--- src/rtl/dcache_if.sv ---
// CPU-side and memory-side bus of the direct-mapped data cache controller.
// The slave modport is the cache. The master modport is the CPU plus the memory.
interface dcache_if;
  logic        READ;
  logic        WRITE;
  logic [7:0]  ADDRESS;
  logic [7:0]  WRITEDATA;
  logic [7:0]  READDATA;
  logic        BUSYWAIT;
  logic        MEM_READ;
  logic        MEM_WRITE;
  logic [5:0]  MEM_ADDRESS;
  logic [31:0] MEM_WRITEDATA;
  logic [31:0] MEM_READDATA;
  logic        MEM_BUSYWAIT;

  modport slave (
    input  READ, WRITE, ADDRESS, WRITEDATA, MEM_READDATA, MEM_BUSYWAIT,
    output READDATA, BUSYWAIT, MEM_READ, MEM_WRITE, MEM_ADDRESS, MEM_WRITEDATA
  );

  modport master (
    output READ, WRITE, ADDRESS, WRITEDATA, MEM_READDATA, MEM_BUSYWAIT,
    input  READDATA, BUSYWAIT, MEM_READ, MEM_WRITE, MEM_ADDRESS, MEM_WRITEDATA
  );
endinterface

--- src/rtl/dcache_ctrl.sv ---
// Direct-mapped write-back data cache controller: 8-bit byte address, 4-byte blocks.
// Optional hit/miss counters are built when DCACHE_STATS_EN is defined.
//
// state     | meaning
// S_IDLE    | serve hits combinationally; start a miss
// S_WRITEBACK | write the dirty victim block to memory
// S_FETCH   | read the requested block from memory
// S_UPDATE  | install the fetched block, valid=1, dirty=0
module dcache_ctrl #(
  parameter int INDEX_W  = 3,
  parameter int OFFSET_W = 2
) (
  input  logic CLK,
  input  logic RESET,
  dcache_if.slave bus
`ifdef DCACHE_STATS_EN
  ,
  output logic [15:0] HIT_COUNT,
  output logic [15:0] MISS_COUNT
`endif
);

  localparam int TAG_W = 6 - INDEX_W;
  localparam int NSETS = 1 << INDEX_W;

  typedef enum logic [1:0] {S_IDLE, S_WRITEBACK, S_FETCH, S_UPDATE} state_e;

  state_e             state_q, state_d;
  logic [NSETS-1:0]   valid_q, valid_d;
  logic [NSETS-1:0]   dirty_q, dirty_d;
  logic [TAG_W-1:0]   tag_q  [NSETS];
  logic [TAG_W-1:0]   tag_d  [NSETS];
  logic [31:0]        data_q [NSETS];
  logic [31:0]        data_d [NSETS];

  logic [OFFSET_W-1:0] off;
  logic [INDEX_W-1:0]  idx;
  logic [TAG_W-1:0]    req_tag;
  logic                req;
  logic                hit;

  assign off     = bus.ADDRESS[OFFSET_W-1:0];
  assign idx     = bus.ADDRESS[OFFSET_W +: INDEX_W];
  assign req_tag = bus.ADDRESS[7 -: TAG_W];
  assign req     = bus.READ | bus.WRITE;
  assign hit     = valid_q[idx] && (tag_q[idx] == req_tag);

  always_comb begin
    state_d           = state_q;
    valid_d           = valid_q;
    dirty_d           = dirty_q;
    tag_d             = tag_q;
    data_d            = data_q;
    bus.BUSYWAIT      = 1'b0;
    bus.MEM_READ      = 1'b0;
    bus.MEM_WRITE     = 1'b0;
    bus.MEM_ADDRESS   = '0;
    bus.MEM_WRITEDATA = '0;
    bus.READDATA      = '0;
    case (state_q)
      S_IDLE: begin
        if (req) begin
          if (hit) begin
            // READ and WRITE together resolve as a store.
            if (bus.WRITE) begin
              data_d[idx][{off, 3'b000} +: 8] = bus.WRITEDATA;
              dirty_d[idx]                    = 1'b1;
            end else begin
              bus.READDATA = data_q[idx][{off, 3'b000} +: 8];
            end
          end else begin
            bus.BUSYWAIT = 1'b1;
            state_d      = (valid_q[idx] && dirty_q[idx]) ? S_WRITEBACK : S_FETCH;
          end
        end
      end
      S_WRITEBACK: begin
        bus.BUSYWAIT      = 1'b1;
        bus.MEM_WRITE     = 1'b1;
        bus.MEM_ADDRESS   = {tag_q[idx], idx};
        bus.MEM_WRITEDATA = data_q[idx];
        if (!bus.MEM_BUSYWAIT) state_d = S_FETCH;
      end
      S_FETCH: begin
        bus.BUSYWAIT    = 1'b1;
        bus.MEM_READ    = 1'b1;
        bus.MEM_ADDRESS = {req_tag, idx};
        if (!bus.MEM_BUSYWAIT) state_d = S_UPDATE;
      end
      S_UPDATE: begin
        bus.BUSYWAIT = 1'b1;
        data_d[idx]  = bus.MEM_READDATA;
        tag_d[idx]   = req_tag;
        valid_d[idx] = 1'b1;
        dirty_d[idx] = 1'b0;
        state_d      = S_IDLE;
      end
      default: state_d = S_IDLE;
    endcase
  end

  always_ff @(posedge CLK) begin
    if (!RESET) begin
      state_q <= S_IDLE;
      valid_q <= '0;
      dirty_q <= '0;
    end else begin
      state_q <= state_d;
      valid_q <= valid_d;
      dirty_q <= dirty_d;
    end
  end

  // Tag and data arrays carry no reset; valid gates their use.
  always_ff @(posedge CLK) begin
    tag_q  <= tag_d;
    data_q <= data_d;
  end

`ifdef DCACHE_STATS_EN
  logic [15:0] hit_count_q, hit_count_d;
  logic [15:0] miss_count_q, miss_count_d;
  logic        after_update_q, after_update_d;

  // The hit that completes a miss right after UPDATE is not a new request.
  always_comb begin
    hit_count_d    = hit_count_q;
    miss_count_d   = miss_count_q;
    after_update_d = (state_q == S_UPDATE);
    if ((state_q == S_IDLE) && req && !after_update_q) begin
      if (hit) begin
        if (hit_count_q != 16'hFFFF) hit_count_d = hit_count_q + 16'd1;
      end else begin
        if (miss_count_q != 16'hFFFF) miss_count_d = miss_count_q + 16'd1;
      end
    end
  end

  always_ff @(posedge CLK) begin
    if (!RESET) begin
      hit_count_q    <= '0;
      miss_count_q   <= '0;
      after_update_q <= 1'b0;
    end else begin
      hit_count_q    <= hit_count_d;
      miss_count_q   <= miss_count_d;
      after_update_q <= after_update_d;
    end
  end

  assign HIT_COUNT  = hit_count_q;
  assign MISS_COUNT = miss_count_q;
`endif

endmodule
--- src/flat_wrapper.sv ---
// flat-port wrapper written by rule: the top's interface ports become plain ports
module dcache_ctrl_flat 
#(
  parameter int INDEX_W  = 3,
  parameter int OFFSET_W = 2
)
  (CLK, RESET, bus_READ, bus_WRITE, bus_ADDRESS, bus_WRITEDATA, bus_MEM_READDATA, bus_MEM_BUSYWAIT, bus_READDATA, bus_BUSYWAIT, bus_MEM_READ, bus_MEM_WRITE, bus_MEM_ADDRESS, bus_MEM_WRITEDATA);
  dcache_if bus_i ();
  input  logic CLK;
  input  logic RESET;
  input wire logic [$bits(bus_i.READ)-1:0] bus_READ;
  input wire logic [$bits(bus_i.WRITE)-1:0] bus_WRITE;
  input wire logic [$bits(bus_i.ADDRESS)-1:0] bus_ADDRESS;
  input wire logic [$bits(bus_i.WRITEDATA)-1:0] bus_WRITEDATA;
  input wire logic [$bits(bus_i.MEM_READDATA)-1:0] bus_MEM_READDATA;
  input wire logic [$bits(bus_i.MEM_BUSYWAIT)-1:0] bus_MEM_BUSYWAIT;
  output wire logic [$bits(bus_i.READDATA)-1:0] bus_READDATA;
  output wire logic [$bits(bus_i.BUSYWAIT)-1:0] bus_BUSYWAIT;
  output wire logic [$bits(bus_i.MEM_READ)-1:0] bus_MEM_READ;
  output wire logic [$bits(bus_i.MEM_WRITE)-1:0] bus_MEM_WRITE;
  output wire logic [$bits(bus_i.MEM_ADDRESS)-1:0] bus_MEM_ADDRESS;
  output wire logic [$bits(bus_i.MEM_WRITEDATA)-1:0] bus_MEM_WRITEDATA;
  assign bus_i.READ = bus_READ;
  assign bus_i.WRITE = bus_WRITE;
  assign bus_i.ADDRESS = bus_ADDRESS;
  assign bus_i.WRITEDATA = bus_WRITEDATA;
  assign bus_i.MEM_READDATA = bus_MEM_READDATA;
  assign bus_i.MEM_BUSYWAIT = bus_MEM_BUSYWAIT;
  assign bus_READDATA = bus_i.READDATA;
  assign bus_BUSYWAIT = bus_i.BUSYWAIT;
  assign bus_MEM_READ = bus_i.MEM_READ;
  assign bus_MEM_WRITE = bus_i.MEM_WRITE;
  assign bus_MEM_ADDRESS = bus_i.MEM_ADDRESS;
  assign bus_MEM_WRITEDATA = bus_i.MEM_WRITEDATA;
  dcache_ctrl #(.INDEX_W(INDEX_W), .OFFSET_W(OFFSET_W)) u_core (.CLK(CLK), .RESET(RESET), .bus(bus_i));
endmodule
--- config.mk ---
export PLATFORM = ihp-sg13g2
export DESIGN_NAME = dcache_ctrl_flat
export DESIGN_NICKNAME = d
export VERILOG_FILES = /design/src/rtl/dcache_if.sv /design/src/rtl/dcache_ctrl.sv /design/src/flat_wrapper.sv
export SDC_FILE = /design/constraint.sdc
export NUM_CORES = 1
export LEC_CHECK = 0
export BUFFER_PORTS_ARGS = -buffer_cell sg13g2_buf_2
export CELL_PAD_IN_SITES_DETAIL_PLACEMENT = 0
export CELL_PAD_IN_SITES_GLOBAL_PLACEMENT = 2
export CORE_MARGIN = 35
export CORE_UTILIZATION = 38
export DETAILED_ROUTE_END_ITERATION = 8
export PLACE_DENSITY = 0.88
export SLEW_MARGIN = 20
export SYNTH_ARGS = -nofsm -noshare
export SYNTH_HDL_FRONTEND = slang
export SYNTH_SLANG_ARGS = --single-unit
--- constraint.sdc ---
create_clock -name CLK -period 1.93 [get_ports CLK]
set_clock_uncertainty 0.1 [all_clocks]
set_input_delay 0.0965 -clock CLK [delete_from_list [all_inputs] [get_ports CLK]]
set_output_delay 0.0965 -clock CLK [all_outputs]
set_load 0.01 [all_outputs]
==> flow_summary.toml, run 1 <==
[critical_path]
ff2ff_path_depth = 15
r2r_start = "u_core.tag_q[21]$_DFFE_PP_"
r2r-end = "u_core.data_q[213]$_DFFE_PP_"
endpoint_kind = "primary output"
cp.arrival_ns = 1.99
cp-startpoint = "u_core.tag_q[21]$_DFFE_PP_"
crit_required_ns = 1.73
critical_path_class = "flip-flop to primary output"
path_max_fanout = 7
crit_end = "bus_BUSYWAIT"
reg2reg_setup_slack_ns = -0.25
crit_path_start_kind = "flip-flop"

[floorplanning]
die_w_um = 340
num_io_pins = 102
rows = 70
die_area_um2 = 115000
start_util_pct = 38.8
fp.dieH_um = 340
core_area_um2 = 71300
tapCellCount = 0

[grt]
grt_pass1_wl_mm = 117
grt_overflow_total = 0
grt_start_max_net_pins = 9
grtUsageTotal_pct = 8.93
antenna_found_initial = 0
grt_pass1_vias = 14600

[detailed_routing]
ant_nets = 0
vias = 14500
dr.pass1.iters = 5
route.metal3.wl_mm = 36.4
drt_iter0_drc = 988
drt-total-wl_mm = 81.9
vias_per_cell = 6.34
drc = 0
routedWlPerCell_um = 35.8
drt-metal2-wl_mm = 40.9
routed-wl-metal4_mm = 4.40

[power]
p_leak_nw = 2410
p_seq_share_pct = 58.2
clock_power_share_pct = 32.8
vdd_drop_max_uv = 15500
p_int_mw = 13.3
powerDensity_nw_per_um2 = 443
p_switching_mw = 2.97
p_sw_share_pct = 18.3
combPwrFrac_pct = 9.0

[synthesis]
netlist.area_leader.share_pct = 52.8
synth_compound_area_share_pct = 18.8
postSynthCellCount = 1578
synthSimpleGateAreaFrac_pct = 13.8
synth_ff_type = "dfrbpq_1"
syn_area_um2 = 27600
synth_most_common_cell = "dfrbpq_1"
syn_area_per_cell_um2 = 17.5
synth_commonest_cells = "dfrbpq_1, a22oi_1, o21ai_1"
muxShareOfSynthArea_pct = 7.50
synth_comb_area_leader = "compound AO/OA/AOI/OAI gates"
synth_cell_types = 36
ys_ff_latch = 298
synth.area.top_cells = "dfrbpq_1, a22oi_1, mux2_1"
ys_seq_area_share_pct = 52.8
yosysWarningCount = 1
synth_xor_area_share_pct = 0.105
yosysTopAreaCell = "dfrbpq_1"

[timing]
slew_headroom_pct = 82.5
fmax_ghz = 0.457
tightest_slew_ns = 0.438
final_hold_viol_count = 0
finalCriticalPeriod_ns = 2.19
drv_fanout = 0
post-route-period-util_pct = 113
timing.final.ws_setup_ns = -0.260
setup_viol = 272
final_max_slew_viol_count = 0
rsz0062_at_grt = "true"

[clock_network]
clk_latency_ns = 0.33
cts_buffers = 47
cts_tree = "built"
cts-root-buf = "buf_8"
cts_sinks = 298
clockBufferDepth = 3
cts.htree.levels = 3
cts.clk_slew.worst_paths_ns = 0.03

[placement]
place_area_um2 = 33300
portBuffers = 101
place_hpwl_mm = 64.2
finalWeightedCongestion = 0.522
dp_worst_setup_slack_ns = -0.273

[layout]
final_layout_size_suffix_gt1_share_pct = 17.3
area_growth_pct = 32.8
nets = 2339
stdcell_area_um2 = 36700
antenna_cells = 0
fill_cells = 4013

[hold_path]
min_path_type = "primary input to flip-flop"

[run_status]
status = "complete, but fails checks"
violations = "negative setup slack"

[run]
drv_cap = 0
[through the flow]
stage	utilization [%]	total power, mW	setup TNS (ns)	hold WS (ns)	std cells
5_1_grt	51.5	16.7	-60.19	0.00115	2287
3_5_place_dp	46.7	10.9	-18.11	0.177	2160
2_1_floorplan	-	10.3	0	0.115	1875
3_3_place_gp	46.7	10.8	-15.97	0.169	2160
4_1_cts	51.0	16.2	-19.80	0.000779	2272
6_report	51.5	16.3	-27.45	0.0426	2287
[placed cells by master, fill, tap and decap left out, drive strengths merged]
master       instances
a21o                67
a21oi               50
nand3               29
nand4               14
xnor2                1
dfrbpq             298
and3                13
buf                538
nor4                 1
nor2                79
and2                27
xor2                 1
tiehi              298
nand2              145
mux4                12
a221oi              27
a22oi              190
or2                  2
or3                  1
dlygate4sd3         28
mux2                89
o21ai              150
nand3b               1
and4                33
nand2b              11
inv                107
nor2b               10
nor3                65
[final cells by class]
type | count | area (µm²) | area share [%]
Clock buffer | 50 | 2070 | 5.65
Inverter | 107 | 586 | 1.60
Sequential cell | 298 | 14600 | 39.8
Tie cell | 298 | 2160 | 5.89
Timing Repair Buffer | 516 | 6030 | 16.4
Multi-Input combinational cell | 1018 | 11200 | 30.6
[repair_timing]
action	4_1_cts	5_1_grt
hold buffers	28	0
pin swaps	38	33
endpoints found under the setup margin	142	296
endpoints found under the hold margin	81	0
gates cloned	0	0
resized for setup	35	39
setup buffers	39	22
[power groups by stage]
stage                     Clock, mW  Combinational (mW)  Sequential (mW)
final                          5.34                1.47             9.47
after floorplan                   0               0.842             9.41
after global routing           5.55                1.61             9.51
after CTS                      5.32                1.43             9.47
after detailed placement          0                1.36             9.53
after global placement            0                1.33             9.52
[flip-flops by register name, summed over array words and instances (netlist names)]
name and flops:
u_core.data_q 256, u_core.dirty_q 8, u_core.state_q 2, u_core.tag_q 24
u_core.valid_q 8
[worst max-delay path, stage by stage, from the launching register on]
cell and delay, ns:
dfrbpq_2 0.19, mux2_1 0.12, mux2_1 0.12, a221oi_1 0.17, buf_1 0.12, xnor2_1 0.10, nor3_2 0.15, buf_8 0.12
buf_4 0.10, buf_8 0.08, buf_2 0.08, a22oi_1 0.18, buf_2 0.14
[worst min path at each step]
stage | startpoint | to | slack, ns | cells after the start
after detailed placement | u_core.data_q[220]$_DFFE_PP_ | u_core.data_q[220]$_DFFE_PP_ | 0.18 | 2
after global placement | RESET | u_core.state_q[1]$_SDFFE_PN0P_ | 0.17 | 2
after floorplan | bus_MEM_READDATA[21] | u_core.data_q[149]$_DFFE_PP_ | 0.12 | 2
after CTS | bus_MEM_READDATA[31] | u_core.data_q[191]$_DFFE_PP_ | 0.0008 | 3
final | bus_MEM_READDATA[25] | u_core.data_q[185]$_DFFE_PP_ | 0.04 | 3
after global routing | bus_MEM_READDATA[25] | u_core.data_q[185]$_DFFE_PP_ | 0.001 | 3
[routing by layer]
| metal | vias up | global-route usage [%] | part of all wire [%] |
|---|---|---|---|
| Metal5 | - | 0 | 0.18 |
| Metal4 | 17 | 0.227 | 5.4 |
| Metal3 | 577 | 14.5 | 44 |
| Metal2 | 6884 | 21.7 | 50 |
| Metal1 | 7023 | - | - |
[cell families after synthesis]
logic type	count (synthesis)
AND/OR/NAND/NOR	431
flip-flops	298
AO/OA/AOI/OAI	484
XOR/XNOR	2
other	1
buffers and inverters	261
multiplexers	101
(Power assumes the default switching activity.)
==> run 2, diff against run 1 <==
- CORE_ASPECT_RATIO: not set -> 0.9
==> run 2 against run 1 <==
Net effect: the flow still finishes with violations (negative setup slack); via count down 0.98%; combinational power barely moved; cell area rose by 0.87%; clock power rose by 6.9%; fmax grew 9.6%; flip-flop and latch count unchanged; setup slack gained 0.19 ns; largest cell class unchanged; highest routed layer unchanged.
==> flow_summary.toml, run 2 (same netlist as run 1, synthesis figures left out) <==
[layout]
layout_commonest_cell = "tiehi"
finalNonFillerCells = 2270
fin_util_pct = 52.2
largest-register = "u_core.data_q"
area_growth_pct = 33.9
antenna_cells = 0
top_regs = "u_core.data_q: 256 flops, u_core.tag_q: 24 flops"
nets = 2322
largest_reg_flops = 256
layout_common_cells = "tiehi, dfrbpq_1, a22oi_1"
final_layout_size_suffix_gt1_share_pct = 19.2

[clock_network]
clockBufferDepth = 3
clk_latency_ns = 0.27
cts_buffers = 47
cts_sinks = 298
cts.clk_slew.worst_paths_ns = 0.03
cts_tree = "built"
cts-root-buf = "buf_16"
cts.htree.levels = 3

[timing]
timing.final.ws_setup_ns = -0.0686
finalCriticalPeriod_ns = 2.00
final_max_slew_viol_count = 0
final_hold_viol_count = 0
tightest_slew_ns = 0.420
setup_viol = 65
fmax_ghz = 0.500
hold-worst-slack_ns = 0.0611
drv_fanout = 0
post-route-period-util_pct = 104
slew_headroom_pct = 83.3
rsz0062_at_grt = "true"

[floorplanning]
rows = 66
core_area_um2 = 70900
die_area_um2 = 115000
num_io_pins = 102
die_w_um = 354
fp.dieH_um = 326
start_util_pct = 39.0
tapCellCount = 0

[placement]
dp_worst_setup_slack_ns = -0.170
place_inst = 2163
finalWeightedCongestion = 0.495
portBuffers = 101
place_hpwl_mm = 65.2

[detailed_routing]
route.metal3.wl_mm = 38.4
drt-metal2-wl_mm = 39.7
dr.pass1.iters = 5
drt_iter0_drc = 927
routedWlPerCell_um = 36.2
routed-wl-metal4_mm = 3.89
drt-total-wl_mm = 82.3
ant_nets = 0
vias_per_cell = 6.33
drc = 0
vias = 14400

[hold_path]
min_path_type = "primary input to flip-flop"
min_from = "bus_MEM_READDATA[3]"
worstHoldPathCells = 4

[critical_path]
cp.arrival_ns = 2.05
crit_path_top_delay_cell = "a221oi_1"
cp_cell_sequence = "mux2_1, mux2_1, a221oi_1, xnor2_1, nor3_2, buf_8, buf_2, buf_8, buf_16, nand3_1, o21ai_1, buf_2, a21o_1"
critical_path_class = "flip-flop to flip-flop"
cp-startpoint = "u_core.tag_q[18]$_DFFE_PP_"
path_max_fanout = 8
max_stage_delay_ns = 0.20
crit_required_ns = 1.98
endpoint_kind = "flip-flop"
r2r_start = "u_core.tag_q[18]$_DFFE_PP_"
ff2ff_path_depth = 13
crit_path_start_kind = "flip-flop"

[run_status]
status = "complete, but fails checks"
violations = "negative setup slack"

[grt]
grt_pass1_vias = 14700
antenna_found_initial = 0
grt_overflow_total = 0
grtUsageTotal_pct = 9.02
grt_pass1_wl_mm = 118
grt_start_max_net_pins = 9

[power]
powerDensity_nw_per_um2 = 449
vdd_drop_max_uv = 16700
p_leak_nw = 2370

[run]
drv_cap = 0
## run 2: repair_timing
action / CTS / global route
hold endpoints to repair: 56 / 0
pin swaps: 24 / 100
resized for setup: 28 / 100
hold buffers: 25 / 0
setup buffers: 11 / 26
setup endpoints to repair: 53 / 262
## run 2: area by class of cell
cell class / instances / area (µm²)
Clock buffer: 50 / 2270
Fill cell: 3980 / 33900
Inverter: 107 / 584
Multi-Input combinational cell: 1018 / 11400
Sequential cell: 298 / 14600
Tie cell: 298 / 2160
Timing Repair Buffer: 499 / 6000
## run 2: final timing paths
kind / slack [ns] / end
max: -0.07 / u_core.data_q[16]$_DFFE_PP_
min: 0.06 / u_core.data_q[67]$_DFFE_PP_
max reg2reg: -0.07 / u_core.data_q[16]$_DFFE_PP_
min reg2reg: 0.18 / u_core.data_q[153]$_DFFE_PP_
## run 2: metal layers
| layer | share of wire [%] | global-route usage, % | vias to the layer above |
|---|---|---|---|
| Metal4 | 4.7 | 0.220 | 15 |
| Metal3 | 47 | 15.6 | 540 |
| Metal1 | - | - | 6984 |
| Metal2 | 48 | 20.7 | 6820 |
| Metal5 | 0.23 | 0 | - |
## run 2: power by group
| group | switching, mW | total (mW) | internal (mW) |
|---|---|---|---|
| registers | 0.275 | 9.48 | 9.20 |
| logic | 0.786 | 1.45 | 0.663 |
| clock network | 1.94 | 5.71 | 3.77 |
| total | 3.01 | 16.6 | 13.6 |
## run 2: through the flow
step / cell area (µm²) / TNS [ns] / power (mW)
floorplan: 29800 / 0 / 10.3
global placement: 33200 / -7.40 / 10.8
detailed placement: 33200 / -6.89 / 10.9
CTS: 36100 / -2.86 / 16.6
global route: 37000 / -16.18 / 17.1
finish: 37000 / -1.75 / 16.6
## run 2: critical path: cells and delay by family (launching register included)
family	cells	cell delay, ns
xor+xnor	1	0.14
buf+inv	5	0.51
simple gates	2	0.25
flops	1	0.18
mux	2	0.23
compound gates	3	0.47
==> run 3, diff against run 2 <==
--- a/config.mk
+++ b/config.mk
@@ -18,2 +18,3 @@
 export SYNTH_HDL_FRONTEND = slang
 export SYNTH_SLANG_ARGS = --single-unit
+export TNS_END_PERCENT = 10
==> constraint.sdc (replaced) <==
create_clock -name CLK -period 1.75 [get_ports CLK]
set_clock_uncertainty 0.1 [all_clocks]
set_input_delay 0.0875 -clock CLK [delete_from_list [all_inputs] [get_ports CLK]]
set_output_delay 0.0875 -clock CLK [all_outputs]
set_load 0.02 [all_outputs]
==> run 3 against run 2 <==
Net effect: cell area rose by 1.7%; routed wire length barely moved; count of clock-buffer cells in the layout did not move; fmax fell by 7.0%; the flow still finishes with violations (negative setup slack); clock power rose by 10%; critical endpoint unchanged; core utilization rose by 0.90 points; highest routed layer unchanged.
==> flow_summary.toml, run 3 (same netlist as run 1, synthesis figures left out) <==
[run_status]
status = "complete, but fails checks"
violations = "negative setup slack"

[timing]
timing.final.ws_setup_ns = -0.400
final_max_slew_viol_count = 0
rsz0062_at_grt = "true"
slew_headroom_pct = 84.7
post-route-period-util_pct = 123
drv_fanout = 0
tightest_slew_ns = 0.383
setup_viol = 271
final_hold_viol_count = 0
fmax_ghz = 0.465
finalCriticalPeriod_ns = 2.15

[detailed_routing]
drt_iter0_drc = 1014
vias = 14500
routedWlPerCell_um = 35.5
drc = 0
drt-total-wl_mm = 82.3
ant_nets = 0
vias_per_cell = 6.26
dr.pass1.iters = 4

[clock_network]
cts.clk_slew.worst_paths_ns = 0.02
cts_buffers = 47
cts-root-buf = "buf_16"
cts.htree.levels = 3
cts_tree = "built"
cts_sinks = 298
clk_latency_ns = 0.27
clockBufferDepth = 3

[layout]
stdcell_area_um2 = 37700
largest_reg_flops = 256
antenna_cells = 0
top_regs = "u_core.data_q: 256 flops, u_core.tag_q: 24 flops"
multi_input_area_um2 = 11400
nets = 2371
finalNonFillerCells = 2319
fill_cells = 3881
largest-register = "u_core.data_q"
layout_common_cells = "tiehi, dfrbpq_1, buf_1"
layout_commonest_cell = "tiehi"
seqCellArea_um2 = 14600
final_layout_size_suffix_gt1_share_pct = 19.9
fin_util_pct = 53.1
area_growth_pct = 36.2

[grt]
grt_start_max_net_pins = 9
grt_overflow_total = 0
grtUsageTotal_pct = 9.02
grt_pass1_wl_mm = 118
grt_pass1_vias = 14800
antenna_found_initial = 0

[placement]
finalWeightedCongestion = 0.510
portBuffers = 101
place_inst = 2213
place_area_um2 = 34000
dp_worst_setup_slack_ns = -0.306
place_hpwl_mm = 64.9

[critical_path]
ff2ff_path_depth = 15
critical_path_class = "flip-flop to flip-flop"
endpoint_kind = "flip-flop"
path_max_fanout = 6
crit_path_start_kind = "flip-flop"
cp.arrival_ns = 2.20
crit_required_ns = 1.80

[power]
vdd_drop_max_uv = 20000
powerDensity_nw_per_um2 = 490
p_leak_nw = 2360
p_switching_mw = 3.34
p_sw_share_pct = 18.1
p_int_mw = 15.1
p_seq_share_pct = 56.6
combPwrFrac_pct = 9.2
clock_power_share_pct = 34.2

[floorplanning]
start_util_pct = 39.0
core_area_um2 = 70900
tapCellCount = 0
die_w_um = 354
die_area_um2 = 115000
fp.dieH_um = 326
rows = 66
num_io_pins = 102

[hold_path]
worstHoldPathCells = 3
min_path_type = "primary input to flip-flop"

[run]
drv_cap = 0
run 3: path summary, 6_finish.rpt:
check | start | to | slack, ns
setup reg to reg | u_core.tag_q[18]$_DFFE_PP_ | u_core.data_q[16]$_DFFE_PP_ | -0.40
hold reg to reg | u_core.data_q[12]$_DFFE_PP_ | u_core.data_q[12]$_DFFE_PP_ | 0.18
setup / recovery | u_core.tag_q[18]$_DFFE_PP_ | u_core.data_q[16]$_DFFE_PP_ | -0.40
hold / removal | bus_MEM_READDATA[24] | u_core.data_q[184]$_DFFE_PP_ | 0.05
run 3: worst max-delay path: stages, from the launching register on:
cell      delay (ns)
dfrbpq_2        0.18
mux2_1          0.11
mux2_1          0.12
a221oi_1        0.17
buf_1           0.13
xnor2_1         0.09
nor3_2          0.11
buf_8           0.11
buf_1           0.08
buf_8           0.07
buf_8           0.08
buf_8           0.07
nand3_1         0.14
o21ai_1         0.20
buf_2           0.15
a21o_1          0.11
run 3: routing by layer:
layer   global-route usage (%)  wire length, µm  vias up  share of wire [%]
Metal3                    15.1            37800      502                 46
Metal5                  0.0264              185        -               0.22
Metal1                       -                -     7070                  -
Metal4                   0.444             3790       15                4.6
Metal2                    21.0            40500     6921                 49
run 3: through the flow:
step	setup TNS [ns]	hold slack (ns)	power, mW
2_1_floorplan	-0.406	0.106	11.3
3_3_place_gp	-47.96	0.172	12.0
3_5_place_dp	-56.51	0.177	12.0
4_1_cts	-46.98	0.000413	18.4
5_1_grt	-86.16	0.0207	18.9
6_report	-55.79	0.0465	18.4
run 3: what timing repair did:
item / CTS / global route
hold buffers: 26 / 0
pin swaps: 74 / 30
hold endpoints to repair: 56 / 0
setup buffers: 29 / 5
endpoints found under the setup margin: 299 / 308
resized for setup: 83 / 54
run 3: layout make-up:
type | count | area share [%]
Tie cell | 298 | 5.74
Inverter | 107 | 1.56
Timing Repair Buffer | 548 | 17.6
Clock buffer | 50 | 6.02
Sequential cell | 298 | 38.8
Multi-Input combinational cell | 1018 | 30.3
run 3: power groups by stage:
stage | Combinational (mW) | Clock [mW] | Sequential [mW]
after floorplan | 0.940 | 0 | 10.4
after global placement | 1.50 | 0 | 10.5
after detailed placement | 1.54 | 0 | 10.5
after CTS | 1.64 | 6.30 | 10.4
after global routing | 1.84 | 6.53 | 10.5
final | 1.69 | 6.30 | 10.4
